**config.mk**
```make
export PLATFORM = ihp-sg13g2
export DESIGN_NAME = sti4_share_gen
export DESIGN_NICKNAME = d
export VERILOG_FILES = /design/src/rtl/sti4_share_gen.sv
export SDC_FILE = /design/constraint.sdc
export NUM_CORES = 1
export LEC_CHECK = 0
export BUFFER_PORTS_ARGS = -buffer_cell sg13g2_buf_2
export CAP_MARGIN = 20
export CORE_MARGIN = 17
export CORE_UTILIZATION = 55
export CTS_CLUSTER_DIAMETER = 200
export DETAILED_ROUTE_END_ITERATION = 8
export GPL_TIMING_DRIVEN = 0
export PLACE_DENSITY_LB_ADDON = 0.3
export RECOVER_POWER = 100
export SYNTH_ARGS = -nofsm -noshare
export SYNTH_HDL_FRONTEND = slang
export SYNTH_SLANG_ARGS = --single-unit
```
**constraint.sdc**
```tcl
create_clock -name clk -period 1.4 [get_ports clk]
set_input_delay 0.07 -clock clk [delete_from_list [all_inputs] [get_ports clk]]
set_output_delay 0.07 -clock clk [all_outputs]
set_load 0.02 [all_outputs]
```
**src/rtl/sti4_share_gen.sv**
```systemverilog
// sti4_share_gen: splits an unmasked nibble into three Boolean shares into a 2-entry output buffer
// Ports: clk/rst_n (sync active-low); in_valid/in_ready/in_data nibble handshake;
//        rnd_valid/rnd_ready/rnd randomness handshake; out_valid/out_ready head-entry handshake;
//        sh = {s2,s1,s0}; f0/f1/f2 non-complete operand buses; acc_cnt saturating accept count;
//        rnd_starve sticky flag for a nibble offered without randomness.
module sti4_share_gen (
   input  logic        clk,
   input  logic        rst_n,
   input  logic        in_valid,
   output logic        in_ready,
   input  logic [3:0]  in_data,
   input  logic        rnd_valid,
   output logic        rnd_ready,
   input  logic [7:0]  rnd,
   output logic        out_valid,
   input  logic        out_ready,
   output logic [11:0] sh,
   output logic [7:0]  f0,
   output logic [7:0]  f1,
   output logic [7:0]  f2,
   output logic [15:0] acc_cnt,
   output logic        rnd_starve
);
   logic [11:0] mem [2];
   logic [11:0] lst;
   logic        wp, rp;
   logic [1:0]  cnt;
   logic        acc, pop;
   logic [11:0] nsh;
   assign in_ready  = (cnt != 2'd2) & rst_n;
   assign rnd_ready = in_valid & in_ready;
   assign acc       = rnd_ready & rnd_valid;
   assign out_valid = cnt != 2'd0;
   assign pop       = out_valid & out_ready;
   assign nsh       = {in_data ^ rnd[3:0] ^ rnd[7:4], rnd[7:4], rnd[3:0]};
   // an empty buffer keeps presenting the last popped entry
   assign sh = out_valid ? mem[rp] : lst;
   assign f0 = {sh[7:4], sh[11:8]};
   assign f1 = {sh[11:8], sh[3:0]};
   assign f2 = {sh[3:0], sh[7:4]};
   always_ff @(posedge clk)
      if (!rst_n) begin
         mem[0]     <= '0;
         mem[1]     <= '0;
         lst        <= '0;
         wp         <= 1'b0;
         rp         <= 1'b0;
         cnt        <= 2'd0;
         acc_cnt    <= '0;
         rnd_starve <= 1'b0;
      end else begin
         if (acc) mem[wp] <= nsh;
         if (pop) lst <= mem[rp];
         wp         <= wp ^ acc;
         rp         <= rp ^ pop;
         cnt        <= cnt + {1'b0, acc} - {1'b0, pop};
         acc_cnt    <= acc_cnt + {15'd0, acc & ~&acc_cnt};
         rnd_starve <= rnd_starve | (in_valid & in_ready & ~rnd_valid);
      end
endmodule

```
# [Word-level counts from Yosys, hierarchy flattened]
# Memories as Yosys holds them, arrays and structs flattened. A register that Yosys moved wholly into a read port is not among the register bits.
# Index checks and enable logic that the tools add are counted.
[op_classes] n_addsub=3 multipliers=0 div_mod_pow=0 order_cmp=0 eq_ne=1 shifts=0 muxes=9 bitwise=12 reduce_logical=4
[op_table] op="$mux 12" count=2
[op_table] op="$add 16x1->16" count=1
[op_table] op="$reduce_and 16->1" count=1
[op_table] op="$reduce_or 12->1" count=1
[op_table] op="$xor 4x4->4" count=2
[op_table] op="$mux 1" count=7
[op_table] op="$and 1x1->1" count=6
[op_table] op="$add 2x1->2" count=1
[op_table] op="$ne 2x2->1 const B" count=1
[op_table] op="$reduce_bool 2->1" count=1
[op_table] op="$sub 2x1->2" count=1
[op_table] op="$xor 1x1->1" count=2
[op_table] op="$logic_not 1->1" count=1
[op_table] op="$not 1->1" count=1
[op_table] op="$or 1x1->1" count=1
[word_totals] register_bits=33 latch_bits=0 ramBits=24 rom_bits=0 in_bits=17 word_cells=36 n_memories=1
[mem_list] memory="mem" words=2 width=12 read_ports=1 rd_clocked_by_memory_dff=1 wr=2 line="24" source="logic [11:0] mem [2];"

# [Depth between registers and ports, before layout]
# Gate-level depths: netlist of run 1.
[logic_depth] word_depth=9 ltp_mapped=7 mapped_depth_nobuf=5

# [Worst setup path after synthesis of run 1]
# Ideal clock, no wire load.
[synth_timing] path_type="register to register" start="register acc_cnt[1]" end="register acc_cnt[8]" arrival_time_ps=1036 setup_slack_ps=243 path_stages_with_launch=7 n_path_buf=1 path_cell_list="dfrbpq_1 and4_1 nand3_1 buf_2 nor3_2 and3_1 mux2_1"
[synth_between] elab_chain_len=4
[synth_lines] element="start, declared" line="21" source="output logic [15:0] acc_cnt,"
[synth_lines] element="start signal, assigned" line="57" source="acc_cnt <= acc_cnt + {15'd0, acc & ~&acc_cnt};"
[synth_lines] element="$reduce_and 16->1" line="57"
[synth_lines] element="$logic_not 1->1" line="57"
[synth_lines] element="$and 1x1->1" line="57"
[synth_lines] element="$add 16x1->16 (*)" line="57"
# Mark *: on every way between the ends. The rest lies on a longest branch, timed or not.
# A chain may end at the register's enable or synchronous reset.

==> run summary, run 1 <==
XOR/XNOR Fraction of Synth Area -> 0.0389
Worst Hold Depth -> 4
Synth top area share -> 0.508
reg-to-reg endpoint -> mem[1][10]
minimum clock period -> 1320 ps
final worst-path cycle share -> 0.943
run status -> complete, but fails checks
I/O Pins -> 73
Sum Neg Setup Slack -> 0 ps
startpoint types -> flop
max-fanout violation count -> 1
Metal4 global-route usage -> 0
synthesized instance count -> 339
Vias/cell -> 5.29
Min-Delay Path Class -> in2reg
Final ANT Viol Nets -> 0
DRC viols -> 0
final setup violation count -> 0
Rel. slew slack -> 0.898
Worst R2R Path Depth -> 8
initial antenna violation count -> 0
gr usage total -> 0.0888
Seq/Total Area, Yosys -> 0.508
Final Hold Viols -> 0
flops & latches, synth -> 58
drt pass-1 iters -> 4
fin. max-slew vios -> 0
DIE WIDTH -> 135 um
power per cell area -> 573 nW/um^2
nets -> 535
fraction of the mapped netlist area in simple logic gates -> 0.233
gpl congestion -> 0.470
global-route wire length before repair -> 17700 um
Distinct cells, synth -> 30
ant diodes -> 0
worst skew pair latency -> 330 ps
clk_skew -> 2.16 ps
Synth Warn # -> 1
Floorplan Core Area -> 9860 um^2
MaxCap Viol Count -> 0
H-tree levels -> 4
pin count of the biggest net entering global routing -> 17
complex-gate fraction of the synthesized area -> 0.0710
share of cells above drive strength 1 -> 0.117
largest cells by area after synthesis -> dfrbpq_1, mux2_1, nand2_1
largest area contributor in the netlist -> dfrbpq_1
Metal2 Use GR -> 0.238
RSZ-0062 raised after global routing -> no
largest family of logic cells by synthesized area -> simple AND/OR/NAND/NOR gates
Filler Cell Count -> 489
CP Launch Point -> cnt[0]
grt peak-use layer -> Metal2
DIE HEIGHT -> 135 um
CTS tree -> built
failing checks -> fanout limit
Main synth FF type -> dfrbpq_1
Register Area -> 2840 um^2
initial core utilization -> 0.567
Crit. End Element -> flop
FP Rows -> 26
port bufs -> 72
WL final -> 11300 um
Tap Count -> 0
Synth-to-Final Area Change -> 31.3%
CTS max path bufs -> 2
Worst-Margin Slew -> 256 ps
syn avg cell area -> 16.5 um^2
clock sinks -> 58
DR iter-0 viols -> 205
hold_ws -> 39.6 ps
Reg2Reg Launch Point -> cnt[0]
Reg2Reg Setup Slack -> 80 ps
total gr overflow -> 0
crit path to -> mem[1][10]
worst path required time -> 1600 ps
TritonCTS Buffers -> 17
Max VDD drop -> 6.99 mV
WL/cell -> 21.7 um
fmax -> 757 MHz
via count -> 2763
leakage power -> 195 nW
Setup CP Type -> reg2reg
worst-path maximum fanout -> 8
vias in the first global route -> 2819
die area -> 18200 um^2
dpl hpwl -> 8380 um
Clock transition at path regs -> 30 ps
Global Route Metal3 Usage -> 0.130
Arr. time, crit path -> 1520 ps
multi-input logic area -> 2340 um^2
Mapped Area -> 5590 um^2
post-synthesis mux area share -> 0.0811
CTS root buf -> buf_4
==> worst min path at each step <==
stage,start,slack [ps],to
6_report,in_valid,40,rnd_starve
3_5_place_dp,rnd[6],250,mem[0][6]
4_1_cts,in_valid,30,rnd_starve
2_1_floorplan,rnd[4],160,mem[0][4]
3_3_place_gp,rnd[6],240,mem[0][6]
5_1_grt,in_valid,20,rnd_starve
==> power breakdown <==
part / internal, W / total [W] / switching [W]
logic: 0.000227 / 0.000493 / 0.000266
clock network: 0.000872 / 0.00135 / 0.000482
registers: 0.00233 / 0.00236 / 0.0000289
==> cells in the final DEF, fill, tap and decap left out, drive strengths merged, types with 5 or more instances in the layout <==
cell         Yosys  routed
buf             41     151
tiehi            1      58
dfrbpq          58      58
nand2           54      54
o21ai           35      35
nor2            33      33
mux2            25      25
nor3            19      19
xnor2           13      13
inv              6      12
nor2b           12      12
dlygate4sd3      0      10
and2             8       8
a21oi            6       6
nand3            5       5
==> cells by family after synthesis <==
| logic type | Yosys count |
|---|---|
| other | 1 |
| buffers and inverters | 47 |
| xor gates and xnor gates | 15 |
| and+or+nand+nor | 150 |
| AOI/OAI and AO/OA | 43 |
| muxes | 25 |
| DFF | 58 |
==> critical path, stage by stage (launching register included) <==
cell and delay [ps]:
dfrbpq_2 220, nand2b_2 140, and4_1 230, and2_1 110
buf_2 110, buf_2 100, buf_2 140, nand2_1 90
o21ai_1 50
==> registers in the layout (all words and copies together), names as in the netlist, named ones only <==
signal	count
cnt	2
lst	12
rnd_starve	1
mem	24
acc_cnt	16
rp	1
wp	1
==> metrics by stage <==
| stage | instance area (um^2) | total power (W) | std cells | utilization | setup slack [ps] |
|---|---|---|---|---|---|
| global route | 7340 | 0.00437 | 522 | 0.745 | 6.55 |
| global placement | 6660 | 0.00283 | 468 | 0.676 | 122 |
| detailed placement | 6770 | 0.00286 | 483 | 0.687 | -190 |
| CTS | 7430 | 0.00424 | 520 | 0.754 | 39.5 |
| finish | 7340 | 0.00421 | 522 | 0.745 | 79.5 |
| floorplan | 6010 | 0.00269 | 396 | - | 243 |
==> cells in the mapped netlist, types with 2 or more instances <==
cell / count
inv_1: 6
buf_1: 34
nor3_1: 16
dfrbpq_1: 58
nand4_1: 4
nand3_1: 5
nor4_1: 2
nand2_1: 49
a21o_1: 2
and3_1: 4
nand2b_1: 3
and2_1: 8
xor2_1: 2
and4_1: 2
nor2b_1: 12
buf_2: 5
xnor2_1: 13
buf_8: 2
o21ai_1: 35
a21oi_1: 6
nor2_1: 32
nand2_2: 5
mux2_1: 25
nor3_2: 3
==> final cells by class <==
cell class / count / share of cell area
Clock buffer: 17 / 0.0534
Buffer: 40 / 0.0450
Tie cell: 58 / 0.0573
Inverter: 6 / 0.00445
Clock inverter: 6 / 0.00445
Timing Repair Buffer: 104 / 0.129
Multi-Input combinational cell: 233 / 0.319
Sequential cell: 58 / 0.387
==> repair_timing <==
| item | CTS | global route |
|---|---|---|
| hold buffers | 10 | 0 |
| gates resized for setup | 7 | 8 |
| endpoints found under the setup margin | 34 | 35 |
| pin swaps | 3 | 1 |
| hold endpoints to repair | 18 | 0 |
| setup buffers | 5 | 2 |
==> routing by layer <==
metal,wire [um],vias up
Metal1,-,1460
Metal2,6250,1225
Metal3,4730,74
Metal4,286,4
Metal5,40,-
No activity file was read; power rests on OpenSTA's default activity.
==> run 2: changes to the inputs <==
--- a/config.mk
+++ b/config.mk
@@ -14,6 +14,7 @@
 export GPL_TIMING_DRIVEN = 0
 export PLACE_DENSITY_LB_ADDON = 0.3
 export RECOVER_POWER = 100
+export REMOVE_ABC_BUFFERS = 1
 export SYNTH_ARGS = -nofsm -noshare
 export SYNTH_HDL_FRONTEND = slang
 export SYNTH_SLANG_ARGS = --single-unit
==> run 2 against run 1 <==
The flow still finishes with violations (fanout limit). Final cell count shrank 5.9%. Sequential power is essentially flat. Die area is the same. Highest routed layer is now Metal4. Non-clock buffer count shrank 31. Clock skew is essentially flat. Hold slack lost 14 ps. Sequential share of layout area grew 1.7 points. Maximum frequency grew 1.7%. Routed wire length shrank 8.2%. Critical endpoint is now acc_cnt[14]. Critical path depth shrank 2. First-iteration DRC count shrank 2.0%.
==> run summary, run 2 (synthesized netlist as in run 1, its figures left out) <==
run status -> complete, but fails checks
failing checks -> fanout limit
global-route wire length before repair -> 16100 um
final setup violation count -> 0
TritonCTS Buffers -> 17
nets -> 504
crit-path cells -> and4_1, nand3_1, buf_1, nor3_2, a21o_1, and3_1
Crit path max-delay family -> simple AND/OR/NAND/NOR gates
largest register by flop count -> mem
WL final -> 10400 um
Tap Count -> 0
crit path buf inv count -> 1
Cells after DPL -> 456
Clock transition at path regs -> 30 ps
final worst-path cycle share -> 0.928
Rel. slew slack -> 0.898
Crit. End Element -> flop
Finished Layout Cells -> 491
die area -> 18200 um^2
pin count of the biggest net entering global routing -> 17
DR iter-0 viols -> 201
power per cell area -> 590 nW/um^2
vias in the first global route -> 2600
commonest non-fill, non-tap cell in the layout -> buf_1
H-tree levels -> 4
RSZ-0062 raised after global routing -> no
initial core utilization -> 0.567
Final Hold Viols -> 0
initial antenna violation count -> 0
biggest regs -> mem: 24 flops, acc_cnt: 16 flops, lst: 12 flops
Max VDD drop -> 6.60 mV
final instance area -> 7030 um^2
share of cells above drive strength 1 -> 0.0957
I/O Pins -> 73
Worst-Margin Slew -> 255 ps
total gr overflow -> 0
Metal4 routed WL -> 130 um
worst skew pair latency -> 330 ps
most frequent cells in the layout -> buf_1, dfrbpq_1, tiehi
Sum Neg Setup Slack -> 0 ps
Tot Pwr -> 0.00415 W
via count -> 2509
clk_skew -> 2.39 ps
minimum clock period -> 1300 ps
drt pass-1 iters -> 4
slowest stage cell, crit path -> dfrbpq_1
CTS tree -> built
worst path required time -> 1610 ps
Metal3 Wirelength -> 4100 um
dpl hpwl -> 7900 um
clock sinks -> 58
worst-path maximum fanout -> 8
Setup CP Type -> reg2reg
gpl congestion -> 0.490
leakage power -> 213 nW
MaxCap Viol Count -> 0
startpoint types -> flop
CTS root buf -> buf_4
Vias/cell -> 5.11
max-fanout violation count -> 1
gr usage total -> 0.0814
DIE WIDTH -> 135 um
DRC viols -> 0
DIE HEIGHT -> 135 um
ant diodes -> 0
Min-Delay Path Class -> in2reg
hold_ws -> 26.1 ps
Floorplan Core Area -> 9860 um^2
CTS max path bufs -> 2
port bufs -> 72
Max stage delay on crit path -> 210 ps
max reg flops -> 24
FP Rows -> 26
Arr. time, crit path -> 1510 ps
Final ANT Viol Nets -> 0
Synth-to-Final Area Change -> 25.7%
fmax -> 770 MHz
WL/cell -> 21.1 um
Metal2 wire length -> 6150 um
fin. max-slew vios -> 0
dpl cell area -> 6530 um^2
run 2: timing repair:
action	in CTS	in global routing
hold buffers	10	0
resized for setup	0	5
endpoints found under the hold margin	19	0
endpoints found under the setup margin	0	42
setup buffers	0	2
run 2: final cells by class:
class,instances,area (um^2)
Clock buffer,17,392
Clock inverter,6,32.7
Fill cell,480,2830
Inverter,6,32.7
Multi-Input combinational cell,233,2360
Sequential cell,58,2840
Tie cell,58,421
Timing Repair Buffer,113,953
run 2: path summary, 6_finish.rpt:
kind / startpoint / to / slack (ps) / cells past startpoint
worst max register to register: acc_cnt[1] / acc_cnt[14] / 100 / 6
worst min register to register: rnd_starve / rnd_starve / 290 / 2
worst min-delay path: in_valid / rnd_starve / 30 / 4
worst max-delay path: acc_cnt[1] / acc_cnt[14] / 100 / 6
run 2: per-stage QoR:
| step | setup WS (ps) | utilization |
|---|---|---|
| 2_1_floorplan | 89.0 | - |
| 3_3_place_gp | -228 | 0.641 |
| 3_5_place_dp | -286 | 0.662 |
| 4_1_cts | 11.9 | 0.722 |
| 5_1_grt | 3.05 | 0.713 |
| 6_report | 101 | 0.713 |
run 2: report_power, final:
| group | internal [W] | switching (W) |
|---|---|---|
| logic | 0.000185 | 0.000254 |
| clock network | 0.000872 | 0.000481 |
| registers | 0.00233 | 0.0000245 |
| total | 0.00339 | 0.000760 |
run 2: worst register-to-register path, delay by kind of cell (launching register included):
kind	cells	stage delay, ps
buffers and inverters	1	200
and+or+nand+nor	4	630
DFF	1	210
AOI/OAI and AO/OA	1	150
run 2: per-layer routing:
| metal | vias up | share of wire | track usage |
|---|---|---|---|
| Metal2 | 1081 | 0.59 | 0.223 |
| Metal4 | 0 | 0.013 | 0.000779 |
| Metal3 | 34 | 0.39 | 0.115 |
| Metal5 | - | 0 | 0 |
| Metal1 | 1394 | - | - |
==> run 3: changes to the inputs <==
--- a/config.mk
+++ b/config.mk
@@ -5,9 +5,8 @@
 export SDC_FILE = /design/constraint.sdc
 export NUM_CORES = 1
 export LEC_CHECK = 0
-export BUFFER_PORTS_ARGS = -buffer_cell sg13g2_buf_2
+export BUFFER_PORTS_ARGS = -buffer_cell sg13g2_buf_1
 export CAP_MARGIN = 20
-export CORE_MARGIN = 17
 export CORE_UTILIZATION = 55
 export CTS_CLUSTER_DIAMETER = 200
 export DETAILED_ROUTE_END_ITERATION = 8
==> run 3 against run 2 <==
The run still ends with fanout limit unresolved. Clock skew hardly changed. Critical path depth is 2 lower. Sequential power hardly changed. Maximum frequency grew 3.7%. Global-route usage about the same. Hold slack better by 5.8 ps. Sequential share of layout area up 0.47 points.
==> run summary, run 3 (synthesized netlist as in run 1, its figures left out) <==
Worst R2R Path Depth -> 7
Crit. End Element -> output port
H-tree levels -> 4
global-route wire length before repair -> 16300 um
die area -> 18500 um^2
Vias/cell -> 5.19
DR iter-0 viols -> 141
fin. max-slew vios -> 0
Max VDD drop -> 5.22 mV
TritonCTS Buffers -> 17
RSZ-0062 raised after global routing -> no
Placement Setup Slack -> -402 ps
leakage power -> 217 nW
initial antenna violation count -> 0
failing checks -> fanout limit
Max stage delay on crit path -> 220 ps
final setup margin -> 147 ps
gr usage total -> 0.0813
Clock transition at path regs -> 30 ps
Finished Layout Cells -> 487
most frequent cells in the layout -> buf_1, dfrbpq_1, tiehi
Synth-to-Final Area Change -> 24.2%
MaxCap Viol Count -> 0
Sum Neg Setup Slack -> 0 ps
crit path buf inv count -> 2
Arr. time, crit path -> 1180 ps
Final Hold Viols -> 0
fmax -> 798 MHz
share of cells above drive strength 1 -> 0.0637
worst-path maximum fanout -> 8
ant diodes -> 0
worst path required time -> 1330 ps
final setup violation count -> 0
Setup CP Type -> reg2out
crit-path cells -> nor2_1, buf_2, mux2_1, buf_1
drt pass-1 iters -> 4
Final ANT Viol Nets -> 0
CTS tree -> built
Floorplan Core Area -> 9860 um^2
nets -> 500
port bufs -> 72
clk_skew -> 2.85 ps
Metal4 routed WL -> 192 um
startpoint types -> flop
WL/cell -> 21.4 um
Worst Hold Depth -> 4
DIE HEIGHT -> 136 um
Metal2 wire length -> 6040 um
final worst-path cycle share -> 0.895
vias in the first global route -> 2542
slowest stage cell, crit path -> dfrbpq_1
worst skew pair latency -> 330 ps
Worst-Margin Slew -> 243 ps
total gr overflow -> 0
CTS root buf -> buf_4
gpl congestion -> 0.490
CTS max path bufs -> 2
run status -> complete, but fails checks
power per cell area -> 597 nW/um^2
max reg flops -> 24
dpl hpwl -> 8000 um
biggest regs -> mem: 24 flops, acc_cnt: 16 flops, lst: 12 flops
initial core utilization -> 0.567
commonest non-fill, non-tap cell in the layout -> buf_1
Metal3 Wirelength -> 4190 um
I/O Pins -> 73
WL final -> 10400 um
Crit path max-delay family -> buffers and inverters
Rel. slew slack -> 0.903
pin count of the biggest net entering global routing -> 17
Min-Delay Path Class -> in2reg
hold_ws -> 32.0 ps
largest register by flop count -> mem
Cells after DPL -> 454
via count -> 2528
DRC viols -> 0
Tap Count -> 0
DIE WIDTH -> 136 um
cell depth of the worst setup path -> 4
minimum clock period -> 1250 ps
max-fanout violation count -> 1
clock sinks -> 58
FP Rows -> 26
Finished Core Util -> 0.705
==> run 3: changes by cell type in the layout (fill, tap and decap cells not counted), sizes merged <==
cell / delta
dlygate4sd3: -1
buf: -3
==> run 3: tightest hold or removal path, stage by stage <==
cell and delay [ps]:
buf_1 90, inv_1 50, a21oi_1 80, nor2_1 30
==> run 3: final timing paths <==
| path | start | end | slack, ps |
|---|---|---|---|
| max reg2reg | cnt[0] | mem[1][4] | 150 |
| max | cnt[0] | f0[0] | 150 |
| min reg2reg | mem[0][7] | mem[0][7] | 300 |
| min | rnd_valid | rnd_starve | 30 |
==> run 3: final cells by class <==
type	count	area, um^2
Inverter	6	32.7
Fill cell	476	2910
Sequential cell	58	2840
Tie cell	58	421
Timing Repair Buffer	109	889
Clock buffer	17	392
Clock inverter	6	32.7
Multi-Input combinational cell	233	2340
==> run 3: metrics by stage <==
step / power, W / instance area [um^2]
after global placement: 0.00277 / 6190
after global routing: 0.00429 / 6950
final: 0.00415 / 6950
after detailed placement: 0.00279 / 6390
after floorplan: 0.00265 / 5670
after CTS: 0.00417 / 6970
==> run 3: metal layers <==
layer,global-route usage,share of wire
Metal2,0.222,0.58
Metal4,0.000767,0.018
Metal5,0,0
Metal3,0.115,0.40
==> run 3: report_power, final <==
| group | switching (W) | total [W] | internal [W] |
|---|---|---|---|
| registers | 0.0000249 | 0.00236 | 0.00233 |
| clock network | 0.000486 | 0.00136 | 0.000871 |
| logic | 0.000254 | 0.000432 | 0.000178 |
==> run 3: what timing repair did <==
action,4_1_cts,5_1_grt
pin swaps,1,0
gates resized for setup,0,10
cloned,0,0
hold endpoints to repair,17,0
setup buffers,1,0
endpoints found under the setup margin,7,46
hold buffers,9,0
